File: config.mk
export PLATFORM = ihp-sg13g2
export DESIGN_NAME = operand_fetch
export DESIGN_NICKNAME = d
export VERILOG_FILES = /design/src/rtl/cpu_pkg.sv /design/src/rtl/operand_fetch_fwd_mux.sv /design/src/rtl/operand_fetch.sv
export SDC_FILE = /design/constraint.sdc
export NUM_CORES = 1
export LEC_CHECK = 0
export BUFFER_PORTS_ARGS = -buffer_cell sg13g2_buf_2
export CAP_MARGIN = 5
export CORE_MARGIN = 24
export CORE_UTILIZATION = 40
export DETAILED_ROUTE_END_ITERATION = 6
export PLACE_DENSITY = 0.7
export SYNTH_ARGS = -nofsm -noshare
export SYNTH_HDL_FRONTEND = slang
export SYNTH_SLANG_ARGS = --single-unit
File: constraint.sdc
create_clock -name clk -period 4.97 [get_ports clk]
set_clock_uncertainty 0.1 [all_clocks]
set_input_delay 0.2485 -clock clk [delete_from_list [all_inputs] [get_ports clk]]
set_output_delay 0.2485 -clock clk [all_outputs]
set_load 0.005 [all_outputs]
File: src/rtl/cpu_pkg.sv
// Shared MIPS32 pipeline definitions.
//   REG_W / XLEN / REG_ZERO : register-number width, datapath width, hard-wired zero register
//   idex_t                  : data fields held in the ID/EX pipeline register
//   dst_hit()               : true when a writing stage targets a given non-zero source
package cpu_pkg;

    localparam int REG_W = 5;
    localparam int XLEN  = 32;
    localparam logic [REG_W-1:0] REG_ZERO = 5'd0;

    typedef struct packed {
        logic [XLEN-1:0]  pc;
        logic [XLEN-1:0]  opa;
        logic [XLEN-1:0]  opb;
        logic [XLEN-1:0]  imm;
        logic [REG_W-1:0] wdst;
        logic             wen;
        logic             is_load;
    } idex_t;

    // r0 never matches: it is constant zero and must not pick up forwarded data.
    function automatic logic dst_hit(input logic             wen,
                                     input logic [REG_W-1:0] dst,
                                     input logic [REG_W-1:0] src);
        return wen && (dst == src) && (src != REG_ZERO);
    endfunction

endpackage

File: src/rtl/operand_fetch_fwd_mux.sv
// Per-source operand selection and load-use hazard detection.
// Optional feature macro: WB_BYPASS_EN (adds the MEM/WB forwarding comparator).
// Ports:
//   i_src, i_uses                        source register and whether it is read
//   i_rf_data                            register-file read data
//   i_mem_wdst/wen/is_load, i_mem_data   EX/MEM producer
//   i_wb_wdst/wen, i_wb_data             MEM/WB producer (only with WB_BYPASS_EN)
//   i_ex_valid/wen/is_load, i_ex_wdst    instruction currently in ID/EX
//   o_operand                            selected operand value
//   o_load_hazard                        source depends on a load whose data is not ready
module fwd_mux
    import cpu_pkg::*;
(
    input  logic [REG_W-1:0] i_src,
    input  logic             i_uses,
    input  logic [XLEN-1:0]  i_rf_data,
    input  logic [REG_W-1:0] i_mem_wdst,
    input  logic             i_mem_wen,
    input  logic             i_mem_is_load,
    input  logic [XLEN-1:0]  i_mem_data,
`ifdef WB_BYPASS_EN
    input  logic [REG_W-1:0] i_wb_wdst,
    input  logic             i_wb_wen,
    input  logic [XLEN-1:0]  i_wb_data,
`endif
    input  logic             i_ex_valid,
    input  logic             i_ex_wen,
    input  logic             i_ex_is_load,
    input  logic [REG_W-1:0] i_ex_wdst,
    output logic [XLEN-1:0]  o_operand,
    output logic             o_load_hazard
);

    logic w_src_nz;
    logic w_mem_fwd;
    logic w_mem_load_dep;
    logic w_ex_load_dep;

    assign w_src_nz = (i_src != REG_ZERO);

    // A load in EX/MEM has no data yet (mem_data is its address), so it is
    // never forwarded; it is reported as a hazard instead.
    assign w_mem_fwd      = dst_hit(i_mem_wen, i_mem_wdst, i_src) && !i_mem_is_load;
    assign w_mem_load_dep = dst_hit(i_mem_wen, i_mem_wdst, i_src) && i_mem_is_load;
    assign w_ex_load_dep  = dst_hit(i_ex_valid && i_ex_wen, i_ex_wdst, i_src) && i_ex_is_load;

    assign o_load_hazard = i_uses && (w_ex_load_dep || w_mem_load_dep);

`ifdef WB_BYPASS_EN
    logic w_wb_fwd;
    assign w_wb_fwd = dst_hit(i_wb_wen, i_wb_wdst, i_src);
`endif

    // MEM is the younger producer, so it wins over WB.
    always_comb begin
        o_operand = i_rf_data;
        if (!w_src_nz) begin
            o_operand = '0;
        end else if (w_mem_fwd) begin
            o_operand = i_mem_data;
`ifdef WB_BYPASS_EN
        end else if (w_wb_fwd) begin
            o_operand = i_wb_data;
`endif
        end
    end

endmodule

File: src/rtl/operand_fetch.sv
// Decode-to-execute operand stage: register-file addressing, EX/MEM and
// MEM/WB forwarding, load-use stall insertion and the ID/EX register with a
// valid/ready handshake toward EX.
// Optional feature macro: WB_BYPASS_EN. Without it the WB comparator is
// absent and the register file (written on negedge) supplies WB results.
// Ports:
//   clk, rst (async, active-high), flush
//   in_*        decoded instruction and its handshake (in_valid / in_ready)
//   rf_addr_*   register-file read addresses, rf_data_* read data
//   mem_*, wb_* producer information from EX/MEM and MEM/WB
//   out_*       ID/EX register contents and handshake (out_valid / out_ready)
//   stall_cnt   saturating count of hazard-stall cycles
module operand_fetch
    import cpu_pkg::*;
#(
    parameter int CTRL_W = 16,
    parameter int CNT_W  = 16
) (
    input  logic              clk,
    input  logic              rst,
    input  logic              flush,
    input  logic              in_valid,
    output logic              in_ready,
    input  logic [XLEN-1:0]   in_pc,
    input  logic [REG_W-1:0]  in_rs,
    input  logic [REG_W-1:0]  in_rt,
    input  logic              in_uses_rs,
    input  logic              in_uses_rt,
    input  logic [XLEN-1:0]   in_imm,
    input  logic [REG_W-1:0]  in_wdst,
    input  logic              in_wen,
    input  logic              in_is_load,
    input  logic [CTRL_W-1:0] in_ctrl,
    output logic [REG_W-1:0]  rf_addr_a,
    output logic [REG_W-1:0]  rf_addr_b,
    input  logic [XLEN-1:0]   rf_data_a,
    input  logic [XLEN-1:0]   rf_data_b,
    input  logic [REG_W-1:0]  mem_wdst,
    input  logic              mem_wen,
    input  logic              mem_is_load,
    input  logic [XLEN-1:0]   mem_data,
    input  logic [REG_W-1:0]  wb_wdst,
    input  logic              wb_wen,
    input  logic [XLEN-1:0]   wb_data,
    output logic              out_valid,
    input  logic              out_ready,
    output logic [XLEN-1:0]   out_pc,
    output logic [XLEN-1:0]   out_opa,
    output logic [XLEN-1:0]   out_opb,
    output logic [XLEN-1:0]   out_imm,
    output logic [REG_W-1:0]  out_wdst,
    output logic              out_wen,
    output logic              out_is_load,
    output logic [CTRL_W-1:0] out_ctrl,
    output logic [CNT_W-1:0]  stall_cnt
);

    idex_t             r_idex_p1;
    logic [CTRL_W-1:0] r_ctrl_p1;
    logic              r_vld_p1;
    logic [CNT_W-1:0]  r_stall_cnt;

    logic [XLEN-1:0]   w_opa_p0;
    logic [XLEN-1:0]   w_opb_p0;
    logic              w_haz_a;
    logic              w_haz_b;
    logic              w_hazard;
    logic              w_xfer;

    assign rf_addr_a = in_rs;
    assign rf_addr_b = in_rt;

    fwd_mux u_fwd_a (
        .i_src         (in_rs),
        .i_uses        (in_uses_rs),
        .i_rf_data     (rf_data_a),
        .i_mem_wdst    (mem_wdst),
        .i_mem_wen     (mem_wen),
        .i_mem_is_load (mem_is_load),
        .i_mem_data    (mem_data),
`ifdef WB_BYPASS_EN
        .i_wb_wdst     (wb_wdst),
        .i_wb_wen      (wb_wen),
        .i_wb_data     (wb_data),
`endif
        .i_ex_valid    (r_vld_p1),
        .i_ex_wen      (r_idex_p1.wen),
        .i_ex_is_load  (r_idex_p1.is_load),
        .i_ex_wdst     (r_idex_p1.wdst),
        .o_operand     (w_opa_p0),
        .o_load_hazard (w_haz_a)
    );

    fwd_mux u_fwd_b (
        .i_src         (in_rt),
        .i_uses        (in_uses_rt),
        .i_rf_data     (rf_data_b),
        .i_mem_wdst    (mem_wdst),
        .i_mem_wen     (mem_wen),
        .i_mem_is_load (mem_is_load),
        .i_mem_data    (mem_data),
`ifdef WB_BYPASS_EN
        .i_wb_wdst     (wb_wdst),
        .i_wb_wen      (wb_wen),
        .i_wb_data     (wb_data),
`endif
        .i_ex_valid    (r_vld_p1),
        .i_ex_wen      (r_idex_p1.wen),
        .i_ex_is_load  (r_idex_p1.is_load),
        .i_ex_wdst     (r_idex_p1.wdst),
        .o_operand     (w_opb_p0),
        .o_load_hazard (w_haz_b)
    );

`ifndef WB_BYPASS_EN
    // WB results reach us through the register file in this build.
    logic w_unused_wb;
    assign w_unused_wb = ^{wb_wdst, wb_wen, wb_data};
`endif

    assign w_hazard = in_valid && (w_haz_a || w_haz_b);
    // flush is folded into in_ready so a squashed instruction never transfers.
    assign in_ready = !w_hazard && !flush && (!r_vld_p1 || out_ready);
    assign w_xfer   = in_valid && in_ready;

    // ---- ID -> EX boundary: ID/EX pipeline register ----
    always_ff @(posedge clk or posedge rst) begin
        if (rst) begin
            r_vld_p1  <= 1'b0;
            r_idex_p1 <= '0;
            r_ctrl_p1 <= '0;
        end else if (flush) begin
            r_vld_p1 <= 1'b0;
        end else if (w_xfer) begin
            r_vld_p1          <= 1'b1;
            r_idex_p1.pc      <= in_pc;
            r_idex_p1.opa     <= w_opa_p0;
            r_idex_p1.opb     <= w_opb_p0;
            r_idex_p1.imm     <= in_imm;
            r_idex_p1.wdst    <= in_wdst;
            r_idex_p1.wen     <= in_wen;
            r_idex_p1.is_load <= in_is_load;
            r_ctrl_p1         <= in_ctrl;
        end else if (out_ready) begin
            r_vld_p1 <= 1'b0;
        end
    end

    always_ff @(posedge clk or posedge rst) begin
        if (rst) begin
            r_stall_cnt <= '0;
        end else if (w_hazard && !flush && (r_stall_cnt != {CNT_W{1'b1}})) begin
            r_stall_cnt <= r_stall_cnt + 1'b1;
        end
    end

    assign out_valid   = r_vld_p1;
    assign out_pc      = r_idex_p1.pc;
    assign out_opa     = r_idex_p1.opa;
    assign out_opb     = r_idex_p1.opb;
    assign out_imm     = r_idex_p1.imm;
    assign out_wdst    = r_idex_p1.wdst;
    assign out_wen     = r_idex_p1.wen;
    assign out_is_load = r_idex_p1.is_load;
    assign out_ctrl    = r_ctrl_p1;
    assign stall_cnt   = r_stall_cnt;

endmodule
After elaboration in Yosys (flattened, before gate mapping)
Index checks and enable logic that the tools add are counted.
Widths: inputs -> output; s select.

cells by class
  muxes and demuxes = 7
  reductions and logical operators = 35
  eq/ne operators = 5
  add/subtract/negate cells = 1
  bitwise gates (word level) = 1

operators by type and width
  operator               count
  $mux 32                4
  $logic_and 1x1->1      23
  $eq 5x5->1             4
  $add 16x1->16 const B  1
  $ne 16x16->1 const B   1
  $reduce_bool 5->1      2
  $logic_not 1->1        4
  $logic_or 1x1->1       4
  $mux 1                 3
  $reduce_bool 3->1      1
  $reduce_and 2->1       1
  $not 1->1              1

word-level totals
  word-level logic and storage cells = 59
  output and inout bits = 179
  register bits after elaboration = 168
  bits of input ports = 245

Logic depth before layout (Yosys ltp)
Gate-level depths: netlist (run 1).

  depth in word-level cells = 14
  mapped depth = 11

Cells and area by module
A second synthesis (run 1) with hierarchy kept.

second synthesis, totals
  cells, all modules = 693
  area total of the unflattened synthesis = 14892.5 um^2

modules (own cells, without submodules)
  module         seq. area each (um^2)  times used  area an instance (um^2)  cells each
  operand_fetch  8230.1                 1           12261.7                  417
  fwd_mux        0.0                    2           1315.4                   138

Worst setup path before layout (run 1)
No wires, ideal clock.

  path kind = input port to flip-flop
  from = input in_rt[4]
  to = register r_idex_p1 (netlist bit out_wdst[0])
  buffers on the path = 4
  setup slack = 3.447 ns
  cell stages on the path = 10
  data arrival time = 1.301 ns
  path through = xor2_1 -> nor4_1 -> a22oi_1 -> nand2b_1 -> buf_2 -> nand4_1 -> buf_4 -> buf_8 -> buf_8 -> mux2_1

on the way
  word-level cells in the longest chain between the ends = 13
  elaborated cells on any way between the ends = 18

RTL lines
  item                                   line                                                      RTL
  start, declared                        operand_fetch.sv:26                                       input logic [REG_W-1:0] in_rt,
  $eq 5x5->1                             cpu_pkg.sv:25                                             return wen && (dst == src) && (src != REG_ZERO);
  $logic_and 1x1->1 (2 in a row)         cpu_pkg.sv:25
  $logic_and 1x1->1 (on tied branches)   operand_fetch_fwd_mux.sv:45, operand_fetch_fwd_mux.sv:44
  $logic_or 1x1->1 (*)                   operand_fetch_fwd_mux.sv:47                               assign o_load_hazard = i_uses && (w_ex_load_dep || w_mem_load_dep);
  $logic_and 1x1->1 (*)                  operand_fetch_fwd_mux.sv:47
  $logic_or 1x1->1 (*)                   operand_fetch.sv:121                                      assign w_hazard = in_valid && (w_haz_a || w_haz_b);
  $logic_and 1x1->1 (*)                  operand_fetch.sv:121
  $logic_not 1->1 (*)                    operand_fetch.sv:123                                      assign in_ready = !w_hazard && !flush && (!r_vld_p1 || out_ready);
  $logic_and 1x1->1 (*) (2 in a row)     operand_fetch.sv:123
  $logic_and 1x1->1 (*)                  operand_fetch.sv:124                                      assign w_xfer = in_valid && in_ready;
  $reduce_and 2->1 (no source line) (*)  n/a
  end, declared                          operand_fetch.sv:58                                       idex_t r_idex_p1;

Mark *: on every way between the ends. The rest lies on a longest branch, timed or not.
A chain may end at the register's enable or synchronous reset.

Worst setup path in the final report (run 1)
  from = register r_idex_p1 (netlist bit out_wdst[0])
  to = register r_idex_p1 (netlist bit out_imm[25])

on the way
  word-level cells in the longest chain between the ends = 13
  elaborated cells on any way between the ends = 19

RTL lines
  item                                   line                         RTL
  $eq 5x5->1                             cpu_pkg.sv:25
  $logic_and 1x1->1 (2 in a row)         cpu_pkg.sv:25
  $logic_and 1x1->1                      operand_fetch_fwd_mux.sv:45  assign w_ex_load_dep = dst_hit(i_ex_valid && i_ex_wen, i_ex_wdst, i_src) && i_ex_is_load;
  $logic_or 1x1->1                       operand_fetch_fwd_mux.sv:47
  $logic_and 1x1->1                      operand_fetch_fwd_mux.sv:47
  $logic_or 1x1->1 (*)                   operand_fetch.sv:121
  $logic_and 1x1->1 (*)                  operand_fetch.sv:121
  $logic_not 1->1 (*)                    operand_fetch.sv:123
  $logic_and 1x1->1 (*) (2 in a row)     operand_fetch.sv:123
  $logic_and 1x1->1 (*)                  operand_fetch.sv:124
  $reduce_and 2->1 (no source line) (*)  n/a

Marked as above.

==> results of run 1 <==
cell type report:
class                   count  area, um^2
clock buffers              49        1500
flip-flops and latches    168        8230
clock inverters             8        43.5
repair buffers            552        5510
multi-input cells         444        5410
inverters                   5        27.2
fillers                  1706       14200
worst max-delay path by stage:
| stage | cells after the start | to | start | slack, ns |
|---|---|---|---|---|
| after floorplan | 1 | out_ctrl[0] | rst | 1.56 |
| after global placement | 11 | out_pc[26] | in_rt[2] | 2.17 |
| after detailed placement | 11 | out_imm[24] | in_rt[2] | 2.14 |
| after CTS | 10 | out_imm[25] | out_wen | 2.36 |
| after global routing | 10 | out_imm[24] | out_valid | 2.11 |
| final | 10 | out_imm[25] | out_wdst[0] | 2.35 |
layer usage:
layer	vias up	part of all wire (%)
Metal5	-	0.0094
Metal4	2	3.0
Metal3	134	45
Metal2	3223	52
Metal1	3539	-
timing repair:
action                                 4_1_cts  5_1_grt
setup endpoints to repair                    0        0
endpoints found under the hold margin       88        0
gates resized for setup                      0        0
hold buffers                                89        0
critical path, cell delays in order, from the launching register on:
cell and delay, ns:
dfrbpq_1 0.26, xor2_1 0.14, nor4_1 0.06, a22oi_1 0.09, nand2b_1 0.18, nand4_1 0.60
buf_1 0.27, buf_1 0.21, buf_1 0.23, buf_1 0.20, mux2_1 0.17
sequential cells by signal, summed over array words and instances (netlist names):
register,cells
out_is_load,1
out_imm,32
out_wdst,5
out_opa,32
stall_cnt,16
out_ctrl,16
out_opb,32
out_pc,32
out_valid,1
out_wen,1
power by group through the flow:
stage / Sequential (mW) / Combinational (mW) / Clock (mW)
floorplan: 2.15 / 0.185 / 0
global placement: 2.14 / 0.465 / 0
detailed placement: 2.14 / 0.467 / 0
CTS: 2.13 / 0.514 / 1.42
global route: 2.15 / 0.561 / 1.49
finish: 2.14 / 0.518 / 1.41
cell families after synthesis:
kind of cell | share of synthesized area, %
compound gates | 5.30
xor+xnor | 2.85
buf+inv | 4.43
flops | 57.7
mux | 19.3
simple gates | 10.4
per-stage QoR:
stage | cell area (um^2) | cells | hold slack (ns)
floorplan | 14300 | 668 | 0.170
global placement | 17700 | 1080 | 0.172
detailed placement | 17700 | 1080 | 0.176
CTS | 20700 | 1226 | 0.0490
global route | 20700 | 1226 | 0.0440
finish | 20700 | 1226 | 0.0654
synthesized netlist by cell type:
| library cell | count |
|---|---|
| and4_1 | 1 |
| nand2_1 | 141 |
| and2_1 | 1 |
| nand3_1 | 7 |
| o21ai_1 | 65 |
| a21oi_2 | 2 |
| mux2_1 | 152 |
| nor2b_1 | 2 |
| xor2_1 | 18 |
| and3_1 | 3 |
| nor3_1 | 3 |
| a22oi_1 | 2 |
| inv_1 | 5 |
| or2_1 | 5 |
| dfrbpq_1 | 168 |
| nand4_1 | 9 |
| nor2_1 | 2 |
| a21o_1 | 1 |
| buf_8 | 5 |
| nor4_2 | 2 |
| nand2b_1 | 5 |
| a21oi_1 | 5 |
| xnor2_1 | 10 |
| buf_1 | 19 |
| buf_2 | 8 |
| nor4_1 | 4 |
| buf_4 | 19 |
| a221oi_1 | 4 |
cell usage in the layout, fill, tap and decap left out:
| cell type | instances |
|---|---|
| buf_8 | 33 |
| nor3_1 | 3 |
| buf_1 | 78 |
| a21o_1 | 1 |
| a221oi_1 | 4 |
| mux2_1 | 152 |
| xnor2_1 | 10 |
| nor2b_1 | 2 |
| nor2_1 | 2 |
| a21oi_1 | 5 |
| and2_1 | 1 |
| and4_1 | 1 |
| xor2_1 | 18 |
| nor4_1 | 4 |
| dlygate4sd3_1 | 89 |
| inv_1 | 13 |
| buf_16 | 16 |
| nand2_1 | 141 |
| nand3_1 | 7 |
| nand2b_1 | 5 |
| o21ai_1 | 65 |
| buf_2 | 385 |
| nand4_1 | 9 |
| dfrbpq_1 | 168 |
| or2_1 | 5 |
| nor4_2 | 2 |
| a21oi_2 | 2 |
| and3_1 | 3 |
| a22oi_1 | 2 |
==> impl_metrics.py, run 1 <==
metrics = {
    "grt": {
        "grt_pass1_wl_mm": 60.0,
        "grt_max_degree": 17,
        "overflow": 0,
        "grt_usage_pct": 9.77,
        "metal3_usage_pct": 15.6,
        "grt_use_metal2_pct": 24.0,
        "gr-usage-metal4_pct": 0.462,
        "antenna_found_initial": 0,
        "busiest_layer": "Metal2",
        "grt_pass1_vias": 7463,
    },
    "clock_tree": {
        "path_clk_slew_ns": 0.03,
        "clockBufferDepth": 3,
        "cts_tree": "done",
        "cts_sinks": 168,
        "cts_setup_buffers": 0,
        "clock_latency_ns": 0.37,
        "cts_root_buf": "buf_8",
        "cts_buffers": 49,
        "htree_levels": 5,
    },
    "route": {
        "avgRoutedWirePerCell_um": 34.8,
        "wl_metal3_mm": 19.3,
        "antenna_left": 0,
        "metal2Wirelength_mm": 22.1,
        "drc": 0,
        "drt_pass1_iterations": 4,
        "routed-wl-metal4_mm": 1.26,
        "drt-vias-per-instance": 5.63,
        "num_vias": 6898,
        "wl_mm": 42.6,
        "drt_iter0_markers": 366,
    },
    "layout": {
        "utilization_pct": 59.3,
        "drive_gt1_share_pct": 35.7,
        "areaGrowthSynthToFinish_pct": 45.3,
        "num_antenna_cells": 0,
        "num-nets-final": 1465,
    },
    "yosys": {
        "synthCells": 668,
        "yosys.area.top_type": "dfrbpq_1",
        "synth_seq_cells": 168,
        "synth_seq_area_share_pct": 57.7,
        "synth.area.top_cells": "dfrbpq_1 (58%), mux2_1 (19%), nand2_1 (7.2%), o21ai_1 (4.1%), buf_4 (1.9%)",
        "synthesis.area_mm2": 0.0143,
        "yosys_warnings": 1,
        "syn_nets": 913,
        "avgSynthCellArea_um2": 21.4,
        "synth_top_area_share_pct": 57.7,
        "synth.distinct_cells": 28,
    },
    "power_and_ir_drop": {
        "p_seq_share_pct": 52.6,
        "power_frac_clock_pct": 34.7,
        "power_density_mw_per_mm2": 196,
        "swShare_pct": 18.4,
        "finalPower_mw": 4.06,
        "p_int_mw": 3.31,
        "combPwrFrac_pct": 12.8,
        "leakagePower_nw": 1090,
        "switchingPower_mw": 0.747,
        "ir_worst_vdd_mv": 2.74,
    },
    "sta": {
        "hold_violations": 0,
        "rsz0062_at_grt": "no",
        "finalSetupViolCount": 0,
        "period_needed_ns": 2.62,
        "slew_headroom_pct": 72.4,
        "worst_pin_slew_ns": 0.693,
        "setup_ws_ns": 2.35,
        "post-route-period-util_pct": 52.7,
        "finalMaxSlewViolations": 0,
        "drv_fanout": 1,
        "tns_ns": 0,
        "timing.fmax_ghz": 0.382,
    },
    "placement": {
        "place_congestion": 0.613,
        "pre_cts_ws_ns": 2.14,
        "portBuffers": 385,
        "dp_hpwl_mm": 32.5,
    },
    "critical_path": {
        "cp_max_fo": 8,
        "worstPathRequired_ns": 5.12,
        "reg2reg_from": "out_wdst[0]",
        "rr_worst_depth": 10,
        "cp-end-kind": "register",
        "path_class": "reg -> reg",
        "cp.arrival_ns": 2.77,
        "r2r_slack_ns": 2.35,
        "worst_setup_path_start_kind": "register",
        "reg2reg_to": "out_imm[25]",
    },
    "floorplanning": {
        "taps": 0,
        "fp.dieH_um": 237,
        "rows": 49,
        "start_util_pct": 40.8,
        "core_region_area_mm2": 0.0349,
        "dieArea_mm2": 0.0561,
        "chipWidth_um": 237,
        "pin_count": 424,
    },
    "status": {
        "status": "complete, but fails checks",
        "failed_checks": "max-fanout violations",
    },
    "worst_hold_path": {
        "min_path_type": "in -> reg",
        "min_path_cells": 4,
        "hold_path_end": "out_opa[14]",
        "hp-start": "rf_data_a[14]",
    },
    "run": {
        "maxCapViolations": 0,
    },
}
Note: power is estimated with default switching activity, not from simulation.
==> run 2, diff against run 1 <==
--- a/config.mk
+++ b/config.mk
@@ -5,6 +5,7 @@
 export SDC_FILE = /design/constraint.sdc
 export NUM_CORES = 1
 export LEC_CHECK = 0
+export ABC_AREA = 1
 export BUFFER_PORTS_ARGS = -buffer_cell sg13g2_buf_2
 export CAP_MARGIN = 5
 export CORE_MARGIN = 24
==> constraint.sdc (replaced) <==
create_clock -name clk -period 2.6 [get_ports clk]
set_clock_uncertainty 0.1 [all_clocks]
set_input_delay 0.13 -clock clk [delete_from_list [all_inputs] [get_ports clk]]
set_output_delay 0.13 -clock clk [all_outputs]
set_load 0.005 [all_outputs]
==> impl_metrics.py, run 2 <==
metrics = {
    "yosys": {
        "synth_seq_cells": 168,
        "synth.area.top_cells": "dfrbpq_1 (56%), o21ai_1 (10%), nand2_1 (6.5%), a21o_1 (5.6%), inv_1 (5.3%)",
        "yosys_warnings": 1,
        "synth_seq_area_share_pct": 56.0,
        "yosys.area.top_type": "dfrbpq_1",
        "synthesis.area_mm2": 0.0147,
        "synthCells": 940,
        "syn_nets": 1185,
        "ys.flop_type": "dfrbpq_1",
        "synth.distinct_cells": 23,
        "synth.most_common_cell": "dfrbpq_1",
        "avgSynthCellArea_um2": 15.6,
        "yosys-top-cells-count": "dfrbpq_1 (168), o21ai_1 (165), inv_1 (143)",
        "synth_top_area_share_pct": 56.0,
    },
    "clock_tree": {
        "htree_levels": 5,
        "cts_sinks": 168,
        "path_clk_slew_ns": 0.03,
        "clockBufferDepth": 3,
        "cts_resized": 0,
        "cts_root_buf": "buf_8",
        "cts_tree": "done",
        "cts_buffers": 49,
        "clock_latency_ns": 0.36,
    },
    "sta": {
        "finalSetupViolCount": 0,
        "hold_violations": 0,
        "finalMaxSlewViolations": 0,
        "post-route-period-util_pct": 77.1,
        "timing.fmax_ghz": 0.499,
        "setup_ws_ns": 0.596,
        "rsz0062_at_grt": "no",
        "drv_fanout": 1,
        "slew_headroom_pct": 83.5,
        "worst_pin_slew_ns": 0.414,
        "tns_ns": 0,
        "period_needed_ns": 2.00,
    },
    "status": {
        "failed_checks": "max-fanout violations",
        "status": "complete, but fails checks",
    },
    "power_and_ir_drop": {
        "p_seq_share_pct": 51.6,
        "swShare_pct": 19.2,
        "power_density_mw_per_mm2": 339,
        "power_frac_clock_pct": 34.0,
        "p_int_mw": 6.37,
        "switchingPower_mw": 1.51,
        "finalPower_mw": 7.88,
        "combPwrFrac_pct": 14.4,
        "ir_worst_vdd_mv": 10.4,
        "leakagePower_nw": 1040,
    },
    "critical_path": {
        "crit_slowest_cell": "dfrbpq_1",
        "cpMostUsedCell": "nand2_2",
        "cp_cell_sequence": "nand2_2 -> nor3_2 -> nand4_1 -> nor3_2 -> nand4_1 -> nor2_2 -> nand2_2 -> nand2_2 -> buf_1 -> buf_1 -> nand2_1 -> o21ai_1",
        "rr_worst_depth": 12,
        "startpoint": "stall_cnt[0]",
        "cp.arrival_ns": 2.14,
        "cpPeakStageDelay_ns": 0.24,
        "path_class": "reg -> reg",
        "worstPathRequired_ns": 2.73,
        "cp-end-kind": "register",
        "r2r_slack_ns": 0.60,
        "reg2reg_to": "stall_cnt[5]",
        "worst_setup_path_start_kind": "register",
        "reg2reg_from": "stall_cnt[0]",
        "cp_max_fo": 7,
    },
    "worst_hold_path": {
        "hp-start": "in_valid",
        "hold_path_end": "out_valid",
        "min_path_cells": 4,
        "min_path_type": "in -> reg",
    },
    "route": {
        "avgRoutedWirePerCell_um": 29.8,
        "drt_iter0_markers": 737,
        "drt_pass1_iterations": 5,
        "routed-wl-metal4_mm": 2.26,
        "metal2Wirelength_mm": 24.6,
        "antenna_left": 0,
        "num_vias": 9098,
        "wl_mm": 48.5,
        "drc": 0,
        "wl_metal3_mm": 21.7,
        "drt-vias-per-instance": 5.59,
    },
    "run": {
        "maxCapViolations": 0,
    },
    "layout": {
        "num-nets-final": 1866,
        "fin_area_mm2": 0.0233,
        "num_antenna_cells": 0,
        "areaGrowthSynthToFinish_pct": 58.1,
        "mostFrequentLayoutCell": "buf_2",
        "drive_gt1_share_pct": 27.7,
        "utilization_pct": 64.3,
        "nFillCells": 1665,
        "regArea_mm2": 0.00823,
        "final_cell_mix": "buf_2 (391), dlygate4sd3_1 (194), dfrbpq_1 (168), o21ai_1 (165), inv_1 (150)",
        "multi_input_area_mm2": 0.00514,
    },
    "floorplanning": {
        "core_region_area_mm2": 0.0362,
        "fp.dieH_um": 240,
        "rows": 50,
        "start_util_pct": 40.6,
        "chipWidth_um": 240,
        "dieArea_mm2": 0.0575,
        "taps": 0,
        "pin_count": 424,
    },
    "grt": {
        "grt_pass1_wl_mm": 70.3,
        "overflow": 0,
        "grt_max_degree": 17,
        "grt_pass1_vias": 9235,
        "antenna_found_initial": 0,
        "grt_usage_pct": 10.9,
    },
    "placement": {
        "dp_hpwl_mm": 34.2,
        "post_dp_cell_area_mm2": 0.0185,
        "place_congestion": 0.628,
        "portBuffers": 385,
        "pre_cts_ws_ns": 0.593,
    },
}
==> run 2: per-stage QoR <==
stage | instances | hold slack [ns]
after detailed placement | 1376 | 0.190
after global placement | 1376 | 0.187
after global routing | 1627 | 0.00646
after floorplan | 940 | 0.129
final | 1627 | 0.0209
after CTS | 1627 | 0.00214
==> run 2: kinds of logic after synthesis <==
kind of cell	after synthesis	share of synthesized area [%]
DFF	168	56.0
buffers and inverters	210	9.12
xor gates and xnor gates	27	2.66
AOI/OAI and AO/OA	297	19.9
and+or+nand+nor	238	12.3
==> run 2: power groups by stage <==
stage               Combinational (mW)  Clock, mW  Sequential [mW]
floorplan                        0.336          0             4.07
global placement                 0.901          0             4.07
detailed placement               0.915          0             4.07
CTS                               1.10       2.70             4.06
global route                      1.23       2.83             4.09
finish                            1.14       2.68             4.06
==> run 2: worst max-delay path by stage <==
| stage | end | cells after the start |
|---|---|---|
| 2_1_floorplan | out_ctrl[0] | 1 |
| 3_3_place_gp | out_opa[28] | 18 |
| 3_5_place_dp | out_opa[28] | 18 |
| 4_1_cts | stall_cnt[5] | 12 |
| 5_1_grt | stall_cnt[4] | 12 |
| 6_report | stall_cnt[5] | 12 |
==> run 2: worst max-delay path, delay by kind of cell (launching register included) <==
kind,cells,cell delay [ns]
compound gates,1,0.04
flops,1,0.24
simple gates,9,1.20
buf+inv,2,0.28
==> run 2: area by class of cell <==
type | instances | share of cell area [%]
inverters | 143 | 3.35
clock buffers | 49 | 6.47
multi-input cells | 562 | 22.1
repair buffers | 697 | 32.5
flip-flops and latches | 168 | 35.4
clock inverters | 8 | 0.187
==> run 2: routing by layer <==
layer   GRT usage [%]  share of wire (%)  up-vias
Metal4          0.406                4.7        0
Metal1              -                  -     4492
Metal2           26.6                 51     4263
Metal3           17.4                 45      343
Metal5              0                  0        -
==> run 2: repair_timing <==
item / 4_1_cts / 5_1_grt
endpoints found under the hold margin: 153 / 0
hold buffers: 194 / 0
setup buffers: 0 / 0
==> run 3, diff against run 2 <==
--- a/config.mk
+++ b/config.mk
@@ -11,7 +11,7 @@
 export CORE_MARGIN = 24
 export CORE_UTILIZATION = 40
 export DETAILED_ROUTE_END_ITERATION = 6
-export PLACE_DENSITY = 0.7
+export PLACE_DENSITY = 0.73
 export SYNTH_ARGS = -nofsm -noshare
 export SYNTH_HDL_FRONTEND = slang
 export SYNTH_SLANG_ARGS = --single-unit
==> constraint.sdc (replaced) <==
create_clock -name clk -period 1.6 [get_ports clk]
set_clock_uncertainty 0.1 [all_clocks]
set_input_delay 0.08 -clock clk [delete_from_list [all_inputs] [get_ports clk]]
set_output_delay 0.08 -clock clk [all_outputs]
set_load 0.005 [all_outputs]
==> impl_metrics.py, run 3 (synthesized netlist as in run 2, its figures left out) <==
metrics = {
    "layout": {
        "nFillCells": 1529,
        "areaGrowthSynthToFinish_pct": 66.9,
        "final_cell_mix": "buf_2 (415), dlygate4sd3_1 (197), o21ai_1 (165), dfrbpq_1 (158), inv_1 (147)",
        "drive_gt1_share_pct": 32.3,
        "utilization_pct": 67.8,
        "num_antenna_cells": 0,
        "fin_area_mm2": 0.0245,
        "layoutNonFillerInstCount": 1702,
        "regArea_mm2": 0.00825,
        "multi_input_area_mm2": 0.00524,
        "mostFrequentLayoutCell": "buf_2",
        "num-nets-final": 1941,
    },
    "critical_path": {
        "reg2reg_from": "stall_cnt[1]",
        "crit_buf_inv": 14,
        "rr_worst_depth": 17,
        "crit_end": "stall_cnt[2]",
        "crit_cells": 17,
        "cp_top_family": "buffers and inverters",
        "cpPeakStageDelay_ns": 0.19,
        "cp.arrival_ns": 1.74,
        "r2r_slack_ns": -0.006,
        "cp_cell_sequence": "nand2_2 -> buf_1 -> buf_1 -> buf_1 -> buf_1 -> buf_1 -> buf_1 -> buf_1 -> buf_1 -> buf_1 -> buf_1 -> buf_1 -> buf_1 -> buf_1 -> buf_1 -> xnor2_1 -> o21ai_1",
        "cp_max_fo": 3,
        "worst_setup_path_start_kind": "register",
        "crit_slowest_cell": "dfrbpq_2",
        "startpoint": "stall_cnt[1]",
        "cpMostUsedCell": "buf_1",
        "reg2reg_to": "stall_cnt[2]",
        "path_class": "reg -> reg",
        "cp-end-kind": "register",
        "worstPathRequired_ns": 1.74,
    },
    "sta": {
        "drv_fanout": 1,
        "finalMaxSlewViolations": 0,
        "finalSetupViolCount": 1,
        "setup_ws_ns": -0.00623,
        "period_needed_ns": 1.61,
        "post-route-period-util_pct": 100,
        "timing.fmax_ghz": 0.623,
        "rsz0062_at_grt": "yes",
        "slew_headroom_pct": 90.3,
        "worst_pin_slew_ns": 0.244,
        "hold_violations": 0,
    },
    "floorplanning": {
        "core_region_area_mm2": 0.0362,
        "dieArea_mm2": 0.0575,
        "taps": 0,
        "rows": 50,
        "pin_count": 424,
        "fp.dieH_um": 240,
        "start_util_pct": 40.6,
        "chipWidth_um": 240,
    },
    "route": {
        "drt_pass1_iterations": 5,
        "antenna_left": 0,
        "avgRoutedWirePerCell_um": 30.9,
        "drc": 0,
        "drt-vias-per-instance": 5.70,
        "routed-wl-metal4_mm": 3.50,
        "drt_iter0_markers": 810,
        "wl_mm": 52.5,
        "metal2Wirelength_mm": 26.3,
        "wl_metal3_mm": 22.7,
        "num_vias": 9706,
    },
    "placement": {
        "portBuffers": 385,
        "place_congestion": 0.630,
        "dp_hpwl_mm": 35.3,
        "post_dp_cell_area_mm2": 0.0193,
        "dp_cells": 1422,
        "pre_cts_ws_ns": -0.113,
    },
    "clock_tree": {
        "htree_levels": 5,
        "path_clk_slew_ns": 0.03,
        "clockBufferDepth": 3,
        "clock_latency_ns": 0.37,
        "cts_buffers": 49,
        "cts_tree": "done",
        "cts_hold_buf": 197,
        "cts_sinks": 168,
        "cts_root_buf": "buf_8",
    },
    "grt": {
        "grt_usage_pct": 11.6,
        "grt_max_degree": 17,
        "grt_pass1_vias": 9540,
        "overflow": 0,
        "antenna_found_initial": 0,
        "grt_pass1_wl_mm": 74.7,
    },
    "status": {
        "status": "complete, but fails checks",
        "failed_checks": "max-fanout violations, negative setup slack",
    },
    "run": {
        "maxCapViolations": 0,
    },
    "worst_hold_path": {
        "hp-start": "flush",
        "min_path_type": "in -> reg",
    },
    "power_and_ir_drop": {
        "leakagePower_nw": 999,
        "finalPower_mw": 13.0,
        "power_density_mw_per_mm2": 529,
        "ir_worst_vdd_mv": 11.6,
    },
}
[run 3: cell count changes in the layout (fill, tap and decap cells not counted), moves of 3 or more]
cell / before / now
nor2_1: 76 / 71
dlygate4sd3_1: 194 / 197
buf_8: 34 / 58
buf_4: 3 / 12
dfrbpq_1: 168 / 158
dfrbpq_2: 0 / 10
buf_2: 391 / 415
inv_1: 150 / 147
buf_1: 108 / 121
nor2_2: 1 / 6
nand2_1: 132 / 116
nand2_2: 3 / 19
[run 3: routing by layer]
layer	share of wire, %	global-route usage, %	up-vias
Metal5	0.091	0	-
Metal4	6.7	0.940	2
Metal3	43	17.8	458
Metal2	50	28.8	4589
Metal1	-	-	4657
[run 3: tightest hold or removal path: cells and delay by family]
family                 cells  cell delay, ns
and+or+nand+nor            4            0.20
buffers and inverters      2            0.16
[run 3: worst min path at each step]
stage / slack (ns) / cells past startpoint / to
floorplan: 0.08 / 2 / out_ctrl[0]
global placement: 0.15 / 3 / out_imm[8]
detailed placement: 0.15 / 3 / out_pc[18]
CTS: 0.001 / 6 / stall_cnt[14]
global route: -0.01 / 6 / stall_cnt[15]
finish: 0.005 / 6 / stall_cnt[14]
[run 3: metrics by stage]
stage	setup TNS [ns]	hold slack, ns
after floorplan	0	0.0794
after global placement	0	0.146
after detailed placement	-1.91	0.148
after CTS	0	0.00146
after global routing	-1.13	-0.0129
final	-0.00623	0.00513
[run 3: repair_timing]
action / CTS / global route
resized for setup: 11 / 55
hold endpoints to repair: 157 / 1
cloned: 0 / 0
setup buffers: 0 / 26
pin swaps: 2 / 12
setup endpoints to repair: 27 / 122
[run 3: cell type report]
class | count | area share (%)
clock inverter | 8 | 0.177
inverter | 143 | 3.22
timing repair buffer | 772 | 35.5
sequential | 168 | 33.6
clock buffer | 49 | 6.13
multi-input combinational | 562 | 21.4
[run 3: power breakdown]
group	internal (mW)	switching, mW
Combinational	1.08	0.902
Clock	2.98	1.39
Sequential	6.38	0.240
Total	10.4	2.54
